`config.mk`:
```
export PLATFORM = asap7
export DESIGN_NAME = id_ex_stage_reg_flat
export DESIGN_NICKNAME = d
export VERILOG_FILES = /design/src/rtl/id_ex_stage_reg_pkg.sv /design/src/rtl/id_ex_stage_reg_if.sv /design/src/rtl/id_ex_stage_reg_load_use_detect.sv /design/src/rtl/id_ex_stage_reg.sv /design/src/flat_wrapper.sv
export SDC_FILE = /design/constraint.sdc
export NUM_CORES = 1
export LEC_CHECK = 0
export ABC_CLOCK_PERIOD_IN_PS = 315
export BUFFER_PORTS_ARGS = -buffer_cell BUFx2_ASAP7_75t_R
export CAP_MARGIN = 5
export CORE_ASPECT_RATIO = 1.1
export CORE_MARGIN = 1.5
export CORE_UTILIZATION = 46
export CORNER = TC
export DETAILED_ROUTE_END_ITERATION = 12
export GPL_ROUTABILITY_DRIVEN = 0
export PLACE_DENSITY = 0.78
export SYNTH_ARGS = -nofsm -noshare
export SYNTH_HDL_FRONTEND = slang
export SYNTH_SLANG_ARGS = --single-unit
```
`constraint.sdc`:
```
# times in ps, capacitances in fF
create_clock -name clk -period 315 [get_ports clk]
set_input_delay 15.75 -clock clk [delete_from_list [all_inputs] [get_ports clk]]
set_output_delay 15.75 -clock clk [all_outputs]
set_load 2 [all_outputs]
```
`src/rtl/id_ex_stage_reg_pkg.sv`:
```
// Shared definitions for the ID/EX stage register: widths, RV32I opcodes,
// control-bundle bit positions and the operand-usage decode helpers.
package id_ex_stage_reg_pkg;

    localparam int XLEN   = 32;
    localparam int CTRL_W = 8;
    localparam int CNT_W  = 32;

    // RV32I major opcodes
    localparam logic [6:0] OP_R      = 7'b0110011;
    localparam logic [6:0] OP_I      = 7'b0010011;
    localparam logic [6:0] OP_LOAD   = 7'b0000011;
    localparam logic [6:0] OP_STORE  = 7'b0100011;
    localparam logic [6:0] OP_BRANCH = 7'b1100011;
    localparam logic [6:0] OP_JAL    = 7'b1101111;
    localparam logic [6:0] OP_JALR   = 7'b1100111;
    localparam logic [6:0] OP_LUI    = 7'b0110111;
    localparam logic [6:0] OP_AUIPC  = 7'b0010111;
    localparam logic [6:0] OP_SYSTEM = 7'b1110011;

    // Control bundle layout {alu_op[3:0], alu_src, mem_to_reg, mem_wr, mem_rd}
    localparam int CTRL_MEM_RD     = 0;
    localparam int CTRL_MEM_WR     = 1;
    localparam int CTRL_MEM_TO_REG = 2;
    localparam int CTRL_ALU_SRC    = 3;
    localparam int CTRL_ALU_OP_LO  = 4;

    // CSR source select value meaning "operand comes from rs2"
    localparam logic [6:0] CSR_RS_FROM_RS2 = 7'd1;

    // What the stage register does this cycle; exported for debug visibility
    typedef enum logic [1:0] {
        UPD_NORMAL = 2'd0,
        UPD_FREEZE = 2'd1,
        UPD_FLUSH  = 2'd2,
        UPD_STALL  = 2'd3
    } upd_e;

    // Only U-type and JAL carry no rs1 operand
    function automatic logic op_uses_rs1(input logic [6:0] op);
        return !((op == OP_LUI) || (op == OP_AUIPC) || (op == OP_JAL));
    endfunction

    // rs2 is read by R-type, stores, branches and CSR ops selecting rs2
    function automatic logic op_uses_rs2(input logic [6:0] op, input logic [6:0] csr_rs);
        return (op == OP_R) || (op == OP_STORE) || (op == OP_BRANCH) ||
               ((op == OP_SYSTEM) && (csr_rs == CSR_RS_FROM_RS2));
    endfunction

endpackage

```
`src/rtl/id_ex_stage_reg_if.sv`:
```
// ID-to-EX bundle: decoded ID fields in, registered ID_EX_* fields out,
// plus the front-end write enables and debug visibility of the update kind.
//
// Handshake: id_valid is the ID-side valid. pc_wr_en / if_id_wr_en act as the
// ready back to the front end: the ID instruction is consumed on a rising
// edge only when if_id_wr_en is high; while it is low IF/ID must hold the same
// instruction and keep presenting it. A flush consumes (kills) the ID slot.
interface id_ex_stage_reg_if
    import id_ex_stage_reg_pkg::*;
();
    // ID side
    logic              id_valid;
    logic [XLEN-1:0]   id_pc;
    logic [6:0]        id_op;
    logic [6:0]        id_csr_rs;
    logic [4:0]        id_rs1;
    logic [4:0]        id_rs2;
    logic [4:0]        id_rd;
    logic              id_reg_wr;
    logic [CTRL_W-1:0] id_ctrl;
    logic [XLEN-1:0]   id_rs1_data;
    logic [XLEN-1:0]   id_rs2_data;
    logic [XLEN-1:0]   id_imm;
    logic              flush;
    logic              mem_busy;

    // Front-end enables
    logic              pc_wr_en;
    logic              if_id_wr_en;

    // EX side
    logic              ID_EX_valid;
    logic [XLEN-1:0]   ID_EX_PC;
    logic [6:0]        ID_EX_Op;
    logic [6:0]        ID_EX_CSR_Rs;
    logic [4:0]        ID_EX_Rs1;
    logic [4:0]        ID_EX_Rs2;
    logic [4:0]        ID_EX_Rd;
    logic              ID_EX_reg_wr;
    logic [CTRL_W-1:0] ID_EX_ctrl;
    logic [XLEN-1:0]   ID_EX_Rs1_data;
    logic [XLEN-1:0]   ID_EX_Rs2_data;
    logic [XLEN-1:0]   ID_EX_Imm;
    logic [CNT_W-1:0]  stall_cnt;

    // Debug
    logic              dbg_uses_rs1;
    logic              dbg_uses_rs2;
    upd_e              dbg_upd;

    modport master (
        output id_valid, id_pc, id_op, id_csr_rs, id_rs1, id_rs2, id_rd, id_reg_wr,
               id_ctrl, id_rs1_data, id_rs2_data, id_imm, flush, mem_busy,
        input  pc_wr_en, if_id_wr_en,
               ID_EX_valid, ID_EX_PC, ID_EX_Op, ID_EX_CSR_Rs, ID_EX_Rs1, ID_EX_Rs2,
               ID_EX_Rd, ID_EX_reg_wr, ID_EX_ctrl, ID_EX_Rs1_data, ID_EX_Rs2_data,
               ID_EX_Imm, stall_cnt, dbg_uses_rs1, dbg_uses_rs2, dbg_upd
    );

    modport slave (
        input  id_valid, id_pc, id_op, id_csr_rs, id_rs1, id_rs2, id_rd, id_reg_wr,
               id_ctrl, id_rs1_data, id_rs2_data, id_imm, flush, mem_busy,
        output pc_wr_en, if_id_wr_en,
               ID_EX_valid, ID_EX_PC, ID_EX_Op, ID_EX_CSR_Rs, ID_EX_Rs1, ID_EX_Rs2,
               ID_EX_Rd, ID_EX_reg_wr, ID_EX_ctrl, ID_EX_Rs1_data, ID_EX_Rs2_data,
               ID_EX_Imm, stall_cnt, dbg_uses_rs1, dbg_uses_rs2, dbg_upd
    );

endinterface

```
`src/rtl/id_ex_stage_reg_load_use_detect.sv`:
```
// Combinational load-use hazard detector: the instruction in ID reads a
// register that the load currently in EX has not yet fetched from memory.
module load_use_detect
    import id_ex_stage_reg_pkg::*;
(
    input  logic       i_id_valid,
    input  logic [6:0] i_id_op,
    input  logic [6:0] i_id_csr_rs,
    input  logic [4:0] i_id_rs1,
    input  logic [4:0] i_id_rs2,
    input  logic       i_ex_valid,
    input  logic       i_ex_mem_rd,
    input  logic [4:0] i_ex_rd,
    output logic       o_uses_rs1,
    output logic       o_uses_rs2,
    output logic       o_load_use
);

    logic w_ex_is_load;
    logic w_rs1_hit;
    logic w_rs2_hit;

    // Decode operand usage and match against the in-flight load's destination
    always_comb begin
        o_uses_rs1   = op_uses_rs1(i_id_op);
        o_uses_rs2   = op_uses_rs2(i_id_op, i_id_csr_rs);
        // x0 is never really written, so a load to x0 can't create a dependency
        w_ex_is_load = i_ex_valid && i_ex_mem_rd && (i_ex_rd != 5'd0);
        w_rs1_hit    = o_uses_rs1 && (i_ex_rd == i_id_rs1);
        w_rs2_hit    = o_uses_rs2 && (i_ex_rd == i_id_rs2);
        o_load_use   = i_id_valid && w_ex_is_load && (w_rs1_hit || w_rs2_hit);
    end

endmodule

```
`src/rtl/id_ex_stage_reg.sv`:
```
// ID/EX pipeline register with load-use bubble insertion, branch flush and
// memory-busy freeze. Counts inserted load-use bubbles in a saturating counter.
module id_ex_stage_reg
    import id_ex_stage_reg_pkg::*;
(
    input  logic           clk,
    input  logic           rst_n,
    id_ex_stage_reg_if.slave bus
);

    logic              r_valid;
    logic [XLEN-1:0]   r_pc;
    logic [6:0]        r_op;
    logic [6:0]        r_csr_rs;
    logic [4:0]        r_rs1;
    logic [4:0]        r_rs2;
    logic [4:0]        r_rd;
    logic              r_reg_wr;
    logic [CTRL_W-1:0] r_ctrl;
    logic [XLEN-1:0]   r_rs1_data;
    logic [XLEN-1:0]   r_rs2_data;
    logic [XLEN-1:0]   r_imm;
    logic [CNT_W-1:0]  r_stall_cnt;

    logic w_uses_rs1;
    logic w_uses_rs2;
    logic w_load_use;
    upd_e w_upd;
    logic w_front_en;

    load_use_detect u_load_use_detect (
        .i_id_valid  (bus.id_valid),
        .i_id_op     (bus.id_op),
        .i_id_csr_rs (bus.id_csr_rs),
        .i_id_rs1    (bus.id_rs1),
        .i_id_rs2    (bus.id_rs2),
        .i_ex_valid  (r_valid),
        .i_ex_mem_rd (r_ctrl[CTRL_MEM_RD]),
        .i_ex_rd     (r_rd),
        .o_uses_rs1  (w_uses_rs1),
        .o_uses_rs2  (w_uses_rs2),
        .o_load_use  (w_load_use)
    );

    // Pick this cycle's update: freeze beats flush beats load-use stall
    always_comb begin
        w_upd = UPD_NORMAL;
        if (bus.mem_busy) begin
            w_upd = UPD_FREEZE;
        end else if (bus.flush) begin
            w_upd = UPD_FLUSH;
        end else if (w_load_use) begin
            w_upd = UPD_STALL;
        end
        // The front end moves on normal issue and on a flush (redirect)
        w_front_en = (w_upd == UPD_NORMAL) || (w_upd == UPD_FLUSH);
    end

    // Pipeline register: load, insert a bubble, or hold
    always_ff @(posedge clk or negedge rst_n) begin
        if (!rst_n) begin
            r_valid    <= 1'b0;
            r_pc       <= '0;
            r_op       <= '0;
            r_csr_rs   <= '0;
            r_rs1      <= '0;
            r_rs2      <= '0;
            r_rd       <= '0;
            r_reg_wr   <= 1'b0;
            r_ctrl     <= '0;
            r_rs1_data <= '0;
            r_rs2_data <= '0;
            r_imm      <= '0;
        end else begin
            case (w_upd)
                UPD_NORMAL: begin
                    r_valid    <= bus.id_valid;
                    r_pc       <= bus.id_pc;
                    r_op       <= bus.id_op;
                    r_csr_rs   <= bus.id_csr_rs;
                    r_rs1      <= bus.id_rs1;
                    r_rs2      <= bus.id_rs2;
                    r_rd       <= bus.id_rd;
                    r_reg_wr   <= bus.id_reg_wr;
                    r_ctrl     <= bus.id_ctrl;
                    r_rs1_data <= bus.id_rs1_data;
                    r_rs2_data <= bus.id_rs2_data;
                    r_imm      <= bus.id_imm;
                end
                UPD_FLUSH, UPD_STALL: begin
                    // Bubble: kill every side effect and clear the indices so the
                    // forwarding unit never matches; data fields keep old values
                    r_valid  <= 1'b0;
                    r_reg_wr <= 1'b0;
                    r_ctrl   <= '0;
                    r_rd     <= '0;
                    r_rs1    <= '0;
                    r_rs2    <= '0;
                end
                default: begin
                    // Freeze: everything holds
                end
            endcase
        end
    end

    // Count load-use bubbles, saturating at all-ones
    always_ff @(posedge clk or negedge rst_n) begin
        if (!rst_n) begin
            r_stall_cnt <= '0;
        end else if ((w_upd == UPD_STALL) && (r_stall_cnt != {CNT_W{1'b1}})) begin
            r_stall_cnt <= r_stall_cnt + CNT_W'(1);
        end
    end

    assign bus.pc_wr_en       = w_front_en;
    assign bus.if_id_wr_en    = w_front_en;
    assign bus.ID_EX_valid    = r_valid;
    assign bus.ID_EX_PC       = r_pc;
    assign bus.ID_EX_Op       = r_op;
    assign bus.ID_EX_CSR_Rs   = r_csr_rs;
    assign bus.ID_EX_Rs1      = r_rs1;
    assign bus.ID_EX_Rs2      = r_rs2;
    assign bus.ID_EX_Rd       = r_rd;
    assign bus.ID_EX_reg_wr   = r_reg_wr;
    assign bus.ID_EX_ctrl     = r_ctrl;
    assign bus.ID_EX_Rs1_data = r_rs1_data;
    assign bus.ID_EX_Rs2_data = r_rs2_data;
    assign bus.ID_EX_Imm      = r_imm;
    assign bus.stall_cnt      = r_stall_cnt;
    assign bus.dbg_uses_rs1   = w_uses_rs1;
    assign bus.dbg_uses_rs2   = w_uses_rs2;
    assign bus.dbg_upd        = w_upd;

endmodule

```
`src/flat_wrapper.sv`:
```
// flat-port wrapper written by rule: the top's interface ports become plain ports
module id_ex_stage_reg_flat import id_ex_stage_reg_pkg::*;
  (clk, rst_n, bus_id_valid, bus_id_pc, bus_id_op, bus_id_csr_rs, bus_id_rs1, bus_id_rs2, bus_id_rd, bus_id_reg_wr, bus_id_ctrl, bus_id_rs1_data, bus_id_rs2_data, bus_id_imm, bus_flush, bus_mem_busy, bus_pc_wr_en, bus_if_id_wr_en, bus_ID_EX_valid, bus_ID_EX_PC, bus_ID_EX_Op, bus_ID_EX_CSR_Rs, bus_ID_EX_Rs1, bus_ID_EX_Rs2, bus_ID_EX_Rd, bus_ID_EX_reg_wr, bus_ID_EX_ctrl, bus_ID_EX_Rs1_data, bus_ID_EX_Rs2_data, bus_ID_EX_Imm, bus_stall_cnt, bus_dbg_uses_rs1, bus_dbg_uses_rs2, bus_dbg_upd);
  id_ex_stage_reg_if bus_i ();
  input  logic clk;
  input  logic rst_n;
  input wire logic [$bits(bus_i.id_valid)-1:0] bus_id_valid;
  input wire logic [$bits(bus_i.id_pc)-1:0] bus_id_pc;
  input wire logic [$bits(bus_i.id_op)-1:0] bus_id_op;
  input wire logic [$bits(bus_i.id_csr_rs)-1:0] bus_id_csr_rs;
  input wire logic [$bits(bus_i.id_rs1)-1:0] bus_id_rs1;
  input wire logic [$bits(bus_i.id_rs2)-1:0] bus_id_rs2;
  input wire logic [$bits(bus_i.id_rd)-1:0] bus_id_rd;
  input wire logic [$bits(bus_i.id_reg_wr)-1:0] bus_id_reg_wr;
  input wire logic [$bits(bus_i.id_ctrl)-1:0] bus_id_ctrl;
  input wire logic [$bits(bus_i.id_rs1_data)-1:0] bus_id_rs1_data;
  input wire logic [$bits(bus_i.id_rs2_data)-1:0] bus_id_rs2_data;
  input wire logic [$bits(bus_i.id_imm)-1:0] bus_id_imm;
  input wire logic [$bits(bus_i.flush)-1:0] bus_flush;
  input wire logic [$bits(bus_i.mem_busy)-1:0] bus_mem_busy;
  output wire logic [$bits(bus_i.pc_wr_en)-1:0] bus_pc_wr_en;
  output wire logic [$bits(bus_i.if_id_wr_en)-1:0] bus_if_id_wr_en;
  output wire logic [$bits(bus_i.ID_EX_valid)-1:0] bus_ID_EX_valid;
  output wire logic [$bits(bus_i.ID_EX_PC)-1:0] bus_ID_EX_PC;
  output wire logic [$bits(bus_i.ID_EX_Op)-1:0] bus_ID_EX_Op;
  output wire logic [$bits(bus_i.ID_EX_CSR_Rs)-1:0] bus_ID_EX_CSR_Rs;
  output wire logic [$bits(bus_i.ID_EX_Rs1)-1:0] bus_ID_EX_Rs1;
  output wire logic [$bits(bus_i.ID_EX_Rs2)-1:0] bus_ID_EX_Rs2;
  output wire logic [$bits(bus_i.ID_EX_Rd)-1:0] bus_ID_EX_Rd;
  output wire logic [$bits(bus_i.ID_EX_reg_wr)-1:0] bus_ID_EX_reg_wr;
  output wire logic [$bits(bus_i.ID_EX_ctrl)-1:0] bus_ID_EX_ctrl;
  output wire logic [$bits(bus_i.ID_EX_Rs1_data)-1:0] bus_ID_EX_Rs1_data;
  output wire logic [$bits(bus_i.ID_EX_Rs2_data)-1:0] bus_ID_EX_Rs2_data;
  output wire logic [$bits(bus_i.ID_EX_Imm)-1:0] bus_ID_EX_Imm;
  output wire logic [$bits(bus_i.stall_cnt)-1:0] bus_stall_cnt;
  output wire logic [$bits(bus_i.dbg_uses_rs1)-1:0] bus_dbg_uses_rs1;
  output wire logic [$bits(bus_i.dbg_uses_rs2)-1:0] bus_dbg_uses_rs2;
  output wire logic [$bits(bus_i.dbg_upd)-1:0] bus_dbg_upd;
  assign bus_i.id_valid = bus_id_valid;
  assign bus_i.id_pc = bus_id_pc;
  assign bus_i.id_op = bus_id_op;
  assign bus_i.id_csr_rs = bus_id_csr_rs;
  assign bus_i.id_rs1 = bus_id_rs1;
  assign bus_i.id_rs2 = bus_id_rs2;
  assign bus_i.id_rd = bus_id_rd;
  assign bus_i.id_reg_wr = bus_id_reg_wr;
  assign bus_i.id_ctrl = bus_id_ctrl;
  assign bus_i.id_rs1_data = bus_id_rs1_data;
  assign bus_i.id_rs2_data = bus_id_rs2_data;
  assign bus_i.id_imm = bus_id_imm;
  assign bus_i.flush = bus_flush;
  assign bus_i.mem_busy = bus_mem_busy;
  assign bus_pc_wr_en = bus_i.pc_wr_en;
  assign bus_if_id_wr_en = bus_i.if_id_wr_en;
  assign bus_ID_EX_valid = bus_i.ID_EX_valid;
  assign bus_ID_EX_PC = bus_i.ID_EX_PC;
  assign bus_ID_EX_Op = bus_i.ID_EX_Op;
  assign bus_ID_EX_CSR_Rs = bus_i.ID_EX_CSR_Rs;
  assign bus_ID_EX_Rs1 = bus_i.ID_EX_Rs1;
  assign bus_ID_EX_Rs2 = bus_i.ID_EX_Rs2;
  assign bus_ID_EX_Rd = bus_i.ID_EX_Rd;
  assign bus_ID_EX_reg_wr = bus_i.ID_EX_reg_wr;
  assign bus_ID_EX_ctrl = bus_i.ID_EX_ctrl;
  assign bus_ID_EX_Rs1_data = bus_i.ID_EX_Rs1_data;
  assign bus_ID_EX_Rs2_data = bus_i.ID_EX_Rs2_data;
  assign bus_ID_EX_Imm = bus_i.ID_EX_Imm;
  assign bus_stall_cnt = bus_i.stall_cnt;
  assign bus_dbg_uses_rs1 = bus_i.dbg_uses_rs1;
  assign bus_dbg_uses_rs2 = bus_i.dbg_uses_rs2;
  assign bus_dbg_upd = bus_i.dbg_upd;
  id_ex_stage_reg u_core (.clk(clk), .rst_n(rst_n), .bus(bus_i));
endmodule
```
==> out/qor.txt, run 1 <==
Status -> complete, but fails checks
Failing checks -> negative setup slack
Tot Pwr -> 1.82 mW
Syn Area/Cell -> 0.147 sq um
Sequential share of the synthesized area -> 57.2%
DP Area -> 174 sq um
Area Growth Syn to Fin -> 72.7%
Crit path required time -> 299 ps
Critical Path Most Common Cell -> BUFx3
Busiest grt layer -> M3
Max_slew headroom -> 45.3%
Post-synth top flop -> DFFASRHQNx1
Max cap viols -> 0
Total track usage -> 14.0%
Port Buffers -> 375
Yosys Warn Count -> 1
M4 WL -> 853 um
DP Worst Slack -> -22.9 ps
M3 Use GR -> 30.2%
Hold_sp -> bus_id_ctrl[0]
Worst vdd ir -> 0.00424 V
Largest net degree at the start of global routing -> 89
Post-Syn Area -> 132 sq um
Clock Sinks -> 199
Cell with the most instances after synthesis -> INVx1
Final Max Tran Viols -> 0
Hold path cells -> 5
Skew final -> 7.71 ps
WL M2 -> 1360 um
Worst Setup Path Type -> reg2out
Final hold violation count -> 0
Placed wire-length estimate -> 2790 um
CTS tree -> built
Die width -> 19.1 um
Post-synth cell types -> 35
Core area -> 282 sq um
Least-Margin Pin Slew -> 175 ps
Critical path arrival -> 378 ps
Vias in the first global route -> 12719
Final setup viols -> 202
M4 usage -> 4.75%
Die area -> 397 sq um
Design area -> 228 sq um
TritonRoute pass-1 iters -> 4
DRT iter0 DRCs -> 453
Post-route ant nets -> 0
Fmax -> 2540 MHz
Crit-path max FO -> 3
Critical R2R Launch -> u_core.bus.ID_EX_Rd[2]
DRC viols -> 0
Worst-path cell chain -> BUFx3 > XNOR2x2 > OR5x1 > OAI21x1 > NAND2x1 > BUFx6f > BUFx12f > AOI21x1 > BUFx3
Final period utilization -> 125%
Power per cell area -> 7980 nW/um^2
Synth Register Bits -> 199
PnR worst setup slack -> -79.1 ps
Comb pwr share -> 31.3%
FP Rows -> 65
Sw Share -> 33.8%
R2r setup slk -> -56 ps
Final Non-Filler Cells -> 2211
Die Span Y -> 20.8 um
Worst Reg-to-Reg Cells -> 10
Via count -> 15049
Synth area leaders -> DFFASRHQNx1 (57%), AO21x1 (9.5%), AND3x1 (9.3%)
Gr ovfl total -> 0
Routed WL per cell -> 2.55 um
Reg2reg end -> u_core.bus.ID_EX_Rs1_data[16]
Final net count -> 2239
CTS clk-pin slew, worst paths -> 22 ps
CTS Buffer Depth -> 2
Seq pwr share -> 37.7%
Grt M2 use -> 27.2%
Routed wl M3 -> 2970 um
Clock Power Share -> 31.0%
Pleak -> 189 nW
Worst Hold Class -> in2reg
FFs w/ async S/R, synth -> 100%
Final core utilization -> 80.6%
WL final -> 5630 um
Post-Place Cells -> 1608
Boundary Pins -> 376
Synth top cells by count -> INVx1 (209), DFFASRHQNx1 (199), AO21x1 (143), AND3x1 (140), BUFx2 (56)
Worst path max stage delay -> 69 ps
H-tree lvl count -> 4
Routed vias/inst -> 6.81
RSZ-0062 raised after global routing -> true
CTS buffer count -> 17
Clock Latency Late Sink -> 89 ps
P_sw -> 0.614 mW
Hold_ws -> 5.15 ps
Slowest library cell on the worst path -> DFFASRHQNx1
Top cell type's share of synthesized area -> 57.2%
Synth Instances -> 899
First-pass GRT wire length -> 7020 um
Cell Int Power -> 1.20 mW
Initial core utilization -> 46.7%
Crit path capture type -> output port
Ratio of cells with drive above 1 in the final layout -> 53.3%
Hold EP -> u_core.bus.ID_EX_ctrl[0]
Leading area contributor after synthesis -> DFFASRHQNx1
Final min period -> 394 ps
Startpoint Class -> flop
Root buf cell -> BUFx4
Final TNS setup -> -7972 ps
N_diodes -> 0
[area by class of cell]
type	instances	area, sq um
Fill cell	947	54.9
Sequential cell	199	75.4
Tie cell	199	8.70
Timing Repair Buffer	1014	82.9
Clock inverter	12	1.37
Multi-Input combinational cell	428	42.4
Clock buffer	20	3.69
Tap cell	130	3.79
Inverter	209	9.19
[per-layer routing]
| layer | vias to the layer above | share of wire [%] |
|---|---|---|
| M7 | - | 0.21 |
| M6 | 6 | 0.018 |
| M5 | 8 | 7.6 |
| M4 | 394 | 15 |
| M3 | 1894 | 53 |
| M2 | 7729 | 24 |
| M1 | 5018 | - |
[kinds of logic after synthesis]
logic type      synth area share, %
compound gates                 13.3
xor+xnor                       3.86
buf+inv                        10.8
flops                          57.2
other cells                  0.0332
simple gates                   14.8
[cell usage in the layout (no fill, tap or decap), types with 5 or more instances in the layout]
master / Yosys / layout
BUFx2: 56 / 898
AND2x2: 7 / 6
OR4x2: 12 / 12
XNOR2x1: 8 / 8
AOI21x1: 5 / 5
AO21x1: 143 / 142
XNOR2x2: 21 / 21
OR4x1: 5 / 5
DFFASRHQNx1: 199 / 199
BUFx10: 0 / 16
BUFx12f: 1 / 25
OR3x1: 22 / 22
OAI21x1: 5 / 5
BUFx3: 1 / 56
INVx1: 209 / 207
TIEHIx1: 1 / 199
AO32x1: 25 / 25
AND3x1: 140 / 140
BUFx6f: 3 / 29
[sequential cells by signal, indices dropped and copies added, names as in the netlist]
register,count
u_core.bus.ID_EX_Rs2,5
u_core.bus.ID_EX_Rs2_data,32
u_core.bus.ID_EX_Rs1,5
u_core.bus.stall_cnt,32
u_core.bus.ID_EX_ctrl,8
u_core.bus.ID_EX_Op,7
u_core.bus.ID_EX_Rd,5
u_core.bus.ID_EX_CSR_Rs,7
u_core.bus.ID_EX_Imm,32
u_core.bus.ID_EX_Rs1_data,32
u_core.bus.ID_EX_PC,32
u_core.bus.ID_EX_valid,1
u_core.bus.ID_EX_reg_wr,1
[power by group through the flow]
| stage | logic [mW] | registers, mW | clock network (mW) |
|---|---|---|---|
| after floorplan | 0.225 | 0.692 | 0 |
| after global placement | 0.391 | 0.694 | 0 |
| after detailed placement | 0.395 | 0.695 | 0 |
| after CTS | 0.495 | 0.681 | 0.556 |
| after global routing | 0.585 | 0.687 | 0.579 |
| final | 0.568 | 0.685 | 0.563 |
[how the worst max path moves through the flow]
stage / from / to / slack, ps
global placement: u_core.bus.ID_EX_Rd[2] / u_core.bus.stall_cnt[20] / -22
floorplan: u_core.bus.stall_cnt[1] / u_core.bus.stall_cnt[4] / -48
finish: u_core.bus.ID_EX_Rd[2] / bus_dbg_upd[1] / -79
CTS: u_core.bus.ID_EX_Rd[2] / bus_dbg_upd[1] / -70
global route: u_core.bus.ID_EX_Rd[2] / bus_dbg_upd[1] / -89
detailed placement: u_core.bus.ID_EX_Rd[2] / u_core.bus.stall_cnt[20] / -23
[critical path, delay by kind of cell (launching register included)]
| family | cells | cell delay (ps) |
|---|---|---|
| and+or+nand+nor | 2 | 64 |
| DFF | 1 | 69 |
| buffers and inverters | 4 | 87 |
| AOI/OAI and AO/OA | 2 | 31 |
| xor gates and xnor gates | 1 | 36 |
[repair_timing]
action,CTS,global route
pin swaps,114,38
setup buffers,20,6
hold buffers,338,189
endpoints found under the setup margin,201,202
gates cloned,20,2
endpoints found under the hold margin,223,165
Note: power is estimated with default switching activity, not from simulation.
==> inputs of run 2 (changes only) <==
Settings changed: CELL_PAD_IN_SITES_DETAIL_PLACEMENT set to 1, CELL_PAD_IN_SITES_GLOBAL_PLACEMENT set to 2, CORE_MARGIN 1.5 to not set, CORE_UTILIZATION 46 to 29, PLACE_DENSITY 0.78 to not set, PLACE_DENSITY_LB_ADDON set to 0.1.
==> run 2 against run 1 <==
Against the previous run: the flow still finishes with violations (negative setup slack); sequential power barely moved; critical path depth rose by 3; sequential share of layout area fell by 0.48 points; combinational power fell by 4.9%; critical endpoint is now u_core.bus.ID_EX_PC[19]; largest cell class unchanged.
==> out/qor.txt, run 2 (synthesis gave the netlist of run 1 again) <==
WL final -> 5060 um (was 5630 um)
Final setup viols -> 189 (was 202)
Routed WL per cell -> 2.30 um (was 2.55 um)
Core area -> 448 sq um (was 282 sq um)
Least-Margin Pin Slew -> 256 ps (was 175 ps)
Fmax -> 2640 MHz (was 2540 MHz)
CTS clk-pin slew, worst paths -> 14 ps (was 22 ps)
Final Max Tran Viols -> 0 (unchanged)
Fillers -> 3325 (was 947)
H-tree lvl count -> 4 (unchanged)
CP top delay family -> buffers and inverters (unchanged)
Startpoint Class -> flop (unchanged)
Final core utilization -> 51.5% (was 80.6%)
Crit path capture type -> flop (was output port)
Status -> complete, but fails checks (unchanged)
Worst vdd ir -> 0.00491 V (was 0.00424 V)
Post-Place Cells -> 1638 (was 1608)
Final period utilization -> 120% (was 125%)
DP Area -> 175 sq um (was 174 sq um)
Sw Share -> 29.4% (was 33.8%)
Slowest library cell on the worst path -> DFFASRHQNx1 (unchanged)
Routed vias/inst -> 6.10 (was 6.81)
Most frequent cells in the layout -> BUFx2 (831), INVx1 (208), DFFASRHQNx1 (199), TIEHIx1 (199), AO21x1 (142) (was BUFx2 (898), INVx1 (207), DFFASRHQNx1 (199), TIEHIx1 (199), AO21x1 (142))
Boundary Pins -> 376 (unchanged)
Total track usage -> 10.4% (was 14.0%)
Crit-path max FO -> 14 (was 3)
Area Growth Syn to Fin -> 75.2% (was 72.7%)
Skew final -> 5.89 ps (was 7.71 ps)
Largest net degree at the start of global routing -> 104 (was 89)
CTS buffer count -> 17 (unchanged)
Seq pwr share -> 35.1% (was 37.7%)
Crit path required time -> 385 ps (was 299 ps)
Pleak -> 204 nW (was 189 nW)
Via count -> 13398 (was 15049)
Max cap viols -> 0 (unchanged)
Die Span Y -> 24.4 um (was 20.8 um)
Root buf cell -> BUFx8 (was BUFx4)
Vias in the first global route -> 12377 (was 12719)
FP Rows -> 82 (was 65)
Final hold violation count -> 0 (unchanged)
Gr ovfl total -> 0 (unchanged)
Clock Latency Late Sink -> 80 ps (was 89 ps)
Worst Setup Path Type -> reg2reg (was reg2out)
Die width -> 22.3 um (was 19.1 um)
Failing checks -> negative setup slack (unchanged)
DP Worst Slack -> -26.5 ps (was -22.9 ps)
Worst Hold Class -> in2reg (unchanged)
Design area -> 231 sq um (was 228 sq um)
P_sw -> 0.574 mW (was 0.614 mW)
TritonRoute pass-1 iters -> 4 (unchanged)
Cell Int Power -> 1.38 mW (was 1.20 mW)
CTS Buffer Depth -> 2 (unchanged)
Critical path arrival -> 449 ps (was 378 ps)
First-pass GRT wire length -> 7010 um (was 7020 um)
Initial core utilization -> 29.4% (was 46.7%)
Die area -> 544 sq um (was 397 sq um)
Final net count -> 2196 (was 2239)
Clock Sinks -> 199 (unchanged)
Port Buffers -> 375 (unchanged)
Worst path max stage delay -> 67 ps (was 69 ps)
CTS tree -> built (unchanged)
Placed wire-length estimate -> 3020 um (was 2790 um)
RSZ-0062 raised after global routing -> true (unchanged)
PnR worst setup slack -> -63.1 ps (was -79.1 ps)
DRC viols -> 0 (unchanged)
Post-route ant nets -> 0 (unchanged)
Power per cell area -> 8450 nW/um^2 (was 7980 nW/um^2)
Max_slew headroom -> 20.1% (was 45.3%)
Final min period -> 378 ps (was 394 ps)
DRT iter0 DRCs -> 224 (was 453)
Worst-path cell chain -> XNOR2x2 > OR3x1 > OR4x2 > OAI21x1 > NAND2x1 > BUFx6f > BUFx3 > BUFx12f > BUFx3 > BUFx12f > AND3x1 > AO21x1 (was BUFx3 > XNOR2x2 > OR5x1 > OAI21x1 > NAND2x1 > BUFx6f > BUFx12f > AOI21x1 > BUFx3)
Most common library cell in the layout ignoring fill and taps -> BUFx2 (unchanged)
Final Non-Filler Cells -> 2198 (was 2211)
WP buf/inv -> 5 (was 4)
Clock Power Share -> 37.2% (was 31.0%)
Comb pwr share -> 27.7% (was 31.3%)
N_diodes -> 0 (unchanged)
Ratio of cells with drive above 1 in the final layout -> 52.3% (was 53.3%)
==> run 2: changes by cell type in the layout (fill, tap and decap cells not counted), moves of 5 or more <==
cell / before / now
BUFx16f: 3 / 19
BUFx8: 2 / 7
BUFx2: 898 / 831
BUFx6f: 29 / 34
BUFx12f: 25 / 41
BUFx10: 16 / 3
==> run 2: per-stage QoR <==
stage | TNS (ps) | hold slack [ps] | power, mW
3_5_place_dp | -3436 | 31.6 | 1.09
6_report | -8087 | 1.79 | 1.95
2_1_floorplan | -1218 | -5.41 | 0.918
3_3_place_gp | -3000 | 32.9 | 1.09
4_1_cts | -7335 | -14.5 | 1.93
5_1_grt | -10064 | -0.590 | 2.01
==> run 2: tightest hold or removal path: stages <==
cell	delay, ps
BUFx2	15
BUFx2	17
BUFx2	17
AND3x1	14
AO21x1	18
==> run 2: worst paths after layout <==
path / from / to / slack (ps) / cells past startpoint
hold reg to reg: u_core.bus.stall_cnt[17] / u_core.bus.stall_cnt[17] / 63 / 1
setup reg to reg: u_core.bus.ID_EX_Rd[2] / u_core.bus.ID_EX_PC[19] / -63 / 12
min in group asynchronous: rst_n / u_core.bus.ID_EX_Rs1_data[22] / 14 / 5
max in group asynchronous: rst_n / u_core.bus.stall_cnt[0] / 237 / 5
hold / removal: bus_id_pc[0] / u_core.bus.ID_EX_PC[0] / 2 / 5
setup / recovery: u_core.bus.ID_EX_Rd[2] / u_core.bus.ID_EX_PC[19] / -63 / 12
==> run 2: power groups by stage <==
stage	Clock [mW]	Sequential (mW)	Combinational, mW
final	0.726	0.684	0.540
after global placement	0	0.694	0.400
after detailed placement	0	0.695	0.400
after global routing	0.756	0.687	0.565
after CTS	0.739	0.683	0.511
after floorplan	0	0.692	0.225
==> run 2: final cells by class <==
| cell class | count | area [sq um] | share of cell area [%] |
|---|---|---|---|
| Timing Repair Buffer | 971 | 83.5 | 36.2 |
| Sequential cell | 199 | 75.4 | 32.7 |
| Multi-Input combinational cell | 428 | 42.5 | 18.4 |
| Inverter | 209 | 9.16 | 3.97 |
| Tie cell | 199 | 8.70 | 3.77 |
| Clock buffer | 26 | 6.60 | 2.86 |
| Tap cell | 164 | 4.78 | 2.07 |
| Clock inverter | 2 | 0.160 | 0.0695 |
==> run 2: timing repair <==
item                                   CTS  global route
cloned                                  29            10
setup endpoints to repair              199           202
hold buffers                           345           114
endpoints found under the hold margin  219           114
setup buffers                           26            15
pin swaps                              138            15
==> run 2: layer usage <==
metal  track usage (%)  part of all wire, %  wire (um)  up-vias
M7                   0                    0          0        -
M6                   0                    0          0        0
M5                3.77                  4.6        231        0
M4                4.12                  8.9        453      202
M3                20.4                   48       2430      835
M2                22.9                   39       1950     7438
M1                   -                    -          -     4923
==> inputs of run 3 (changes only) <==
Settings changed: MAX_ROUTING_LAYER set to M5.
==> run 3 against run 2 <==
Against the previous run: the flow still finishes with violations (negative setup slack); sequential cell count unchanged; setup slack worse by 0.95 ps; count of clock-buffer cells in the layout up 2; sequential power about the same; core utilization down 0.64 points.
==> out/qor.txt, run 3 (synthesis gave the netlist of run 1 again) <==
Status -> complete, but fails checks (unchanged)
Failing checks -> negative setup slack (unchanged)
Tot Pwr -> 1.99 mW (was 1.95 mW)
Die Span Y -> 24.4 um (unchanged)
Worst vdd ir -> 0.00533 V (was 0.00491 V)
Area Growth Syn to Fin -> 73.0% (was 75.2%)
Initial core utilization -> 29.4% (unchanged)
Seq pwr share -> 34.4% (was 35.1%)
Sw Share -> 29.5% (was 29.4%)
Clock Latency Late Sink -> 81 ps (was 80 ps)
Final net count -> 2191 (was 2196)
Final hold violation count -> 0 (unchanged)
Fmax -> 2640 MHz (about the same)
Crit path required time -> 299 ps (was 385 ps)
Crit path capture type -> output port (was flop)
Placed wire-length estimate -> 3110 um (was 3020 um)
Most frequent cells in the layout -> BUFx2 (845), INVx1 (205), DFFASRHQNx1 (199), TIEHIx1 (199), AO21x1 (142) (was BUFx2 (831), INVx1 (208), DFFASRHQNx1 (199), TIEHIx1 (199), AO21x1 (142))
Root buf cell -> BUFx8 (unchanged)
Design area -> 228 sq um (was 231 sq um)
Max cap viols -> 0 (unchanged)
Routed vias/inst -> 6.09 (was 6.10)
CTS tree -> built (unchanged)
Hold path cells -> 5 (unchanged)
Core area -> 448 sq um (unchanged)
DRT iter0 DRCs -> 338 (was 224)
Crit-path max FO -> 3 (was 14)
Total track usage -> 13.8% (was 10.4%)
FP Rows -> 82 (unchanged)
Vias in the first global route -> 12384 (was 12377)
Post-route ant nets -> 0 (unchanged)
DP Area -> 175 sq um (about the same)
Critical path arrival -> 363 ps (was 449 ps)
CTS buffer count -> 17 (unchanged)
Worst Setup Path Type -> reg2out (was reg2reg)
Routed WL per cell -> 2.31 um (was 2.30 um)
Reg2reg end -> u_core.bus.stall_cnt[12] (was u_core.bus.ID_EX_PC[19])
Power per cell area -> 8720 nW/um^2 (was 8450 nW/um^2)
Cell Int Power -> 1.40 mW (was 1.38 mW)
H-tree lvl count -> 4 (unchanged)
Slowest library cell on the worst path -> DFFASRHQNx1 (unchanged)
R2r setup slk -> -62 ps (was -63 ps)
Worst Reg-to-Reg Cells -> 10 (was 12)
DRC viols -> 0 (unchanged)
Final Max Tran Viols -> 0 (unchanged)
Port Buffers -> 375 (unchanged)
RSZ-0062 raised after global routing -> true (unchanged)
Ratio of cells with drive above 1 in the final layout -> 52.4% (was 52.3%)
Die width -> 22.3 um (unchanged)
Final core utilization -> 50.9% (was 51.5%)
Clock Power Share -> 38.4% (was 37.2%)
Startpoint Class -> flop (unchanged)
Final period utilization -> 120% (about the same)
Critical R2R Launch -> u_core.bus.ID_EX_Rd[0] (was u_core.bus.ID_EX_Rd[2])
N_diodes -> 0 (unchanged)
M4 WL -> 484 um (was 453 um)
WL M2 -> 1950 um (about the same)
Hold_ws -> 2.40 ps (was 1.79 ps)
WL final -> 5070 um (was 5060 um)
P_sw -> 0.586 mW (was 0.574 mW)
CTS Buffer Depth -> 2 (unchanged)
Boundary Pins -> 376 (unchanged)
Gr ovfl total -> 0 (unchanged)
Hold_sp -> bus_id_imm[7] (was bus_id_pc[0])
Largest net degree at the start of global routing -> 99 (was 104)
Final min period -> 379 ps (was 378 ps)
Skew final -> 7.11 ps (was 5.89 ps)
Worst-path cell chain -> XNOR2x2 > OR3x1 > OR4x2 > OAI21x1 > NAND2x2 > BUFx6f > BUFx12f > AOI21x1 > BUFx3 (was XNOR2x2 > OR3x1 > OR4x2 > OAI21x1 > NAND2x1 > BUFx6f > BUFx3 > BUFx12f > BUFx3 > BUFx12f > AND3x1 > AO21x1)
PnR worst setup slack -> -64.1 ps (was -63.1 ps)
Max_slew headroom -> 40.0% (was 20.1%)
Worst Hold Class -> in2reg (unchanged)
CTS clk-pin slew, worst paths -> 15 ps (was 14 ps)
Most common library cell in the layout ignoring fill and taps -> BUFx2 (unchanged)
Routed wl M3 -> 2450 um (was 2430 um)
Pleak -> 193 nW (was 204 nW)
Via count -> 13373 (was 13398)
Final Non-Filler Cells -> 2197 (was 2198)
Final setup viols -> 194 (was 189)
Post-Place Cells -> 1643 (was 1638)
Die area -> 544 sq um (unchanged)
First-pass GRT wire length -> 7160 um (was 7010 um)
Comb pwr share -> 27.2% (was 27.7%)
Clock Sinks -> 199 (unchanged)
Hold EP -> u_core.bus.ID_EX_Imm[7] (was u_core.bus.ID_EX_PC[0])
TritonRoute pass-1 iters -> 5 (was 4)
Worst path max stage delay -> 66 ps (was 67 ps)
Least-Margin Pin Slew -> 192 ps (was 256 ps)
==> run 3: cell types whose count changed in the layout (fill, tap and decap cells not counted), moves of 4 or more <==
cell / change
BUFx2: +14
BUFx12f: -10
BUFx6f: +4
BUFx8: -4
==> run 3: area by class of cell <==
cell class / count / area [sq um]
clock buffers: 28 / 6.97
clock inverters: 4 / 0.321
fillers: 3299 / 220
inverters: 209 / 9.21
multi-input cells: 428 / 42.5
flip-flops and latches: 199 / 75.4
well taps: 164 / 4.78
tie cells: 199 / 8.70
repair buffers: 966 / 80.0
==> run 3: through the flow <==
stage               setup WS, ps  TNS [ps]
finish                     -64.1     -8211
global route               -78.3    -10162
CTS                        -70.0     -8279
detailed placement         -28.9     -3636
global placement           -26.2     -3100
floorplan                  -48.4     -1218
==> run 3: timing repair <==
action,4_1_cts,5_1_grt
resized for setup,119,18
setup endpoints to repair,203,202
pin swaps,102,32
endpoints found under the hold margin,206,125
hold buffers,346,125
setup buffers,26,10
gates cloned,24,1
==> run 3: worst max path at each step <==
stage                             from                             to  slack [ps]  cells past startpoint
3_5_place_dp    u_core.bus.ID_EX_Rd[0]  u_core.bus.ID_EX_Rs2_data[13]         -29                      7
3_3_place_gp    u_core.bus.ID_EX_Rd[0]  u_core.bus.ID_EX_Rs2_data[13]         -26                      7
2_1_floorplan  u_core.bus.stall_cnt[1]        u_core.bus.stall_cnt[4]         -48                      9
5_1_grt         u_core.bus.ID_EX_Rd[0]                 bus_dbg_upd[0]         -78                      9
6_report        u_core.bus.ID_EX_Rd[0]                 bus_dbg_upd[1]         -64                      9
4_1_cts         u_core.bus.ID_EX_Rd[2]                 bus_dbg_upd[1]         -70                      9
==> run 3: critical path: cells and delay by family, from the launching register on <==
kind | cells | cell delay [ps]
AOI/OAI and AO/OA | 2 | 25
xor gates and xnor gates | 1 | 41
buffers and inverters | 3 | 59
DFF | 1 | 66
and+or+nand+nor | 3 | 88
==> run 3: power groups by stage <==
| stage | Clock [mW] | Sequential (mW) | Combinational, mW |
|---|---|---|---|
| after floorplan | 0 | 0.692 | 0.225 |
| after global placement | 0 | 0.694 | 0.401 |
| after detailed placement | 0 | 0.695 | 0.400 |
| after CTS | 0.778 | 0.683 | 0.508 |
| after global routing | 0.798 | 0.687 | 0.567 |
| final | 0.764 | 0.684 | 0.541 |
==> run 3: layer usage <==
layer	vias up	share of wire (%)	global-route usage, %
M2	7377	38	24.0
M4	199	9.6	3.95
M7	-	0	-
M5	0	3.6	3.21
M1	4920	-	-
M6	0	0	-
M3	877	48	21.0
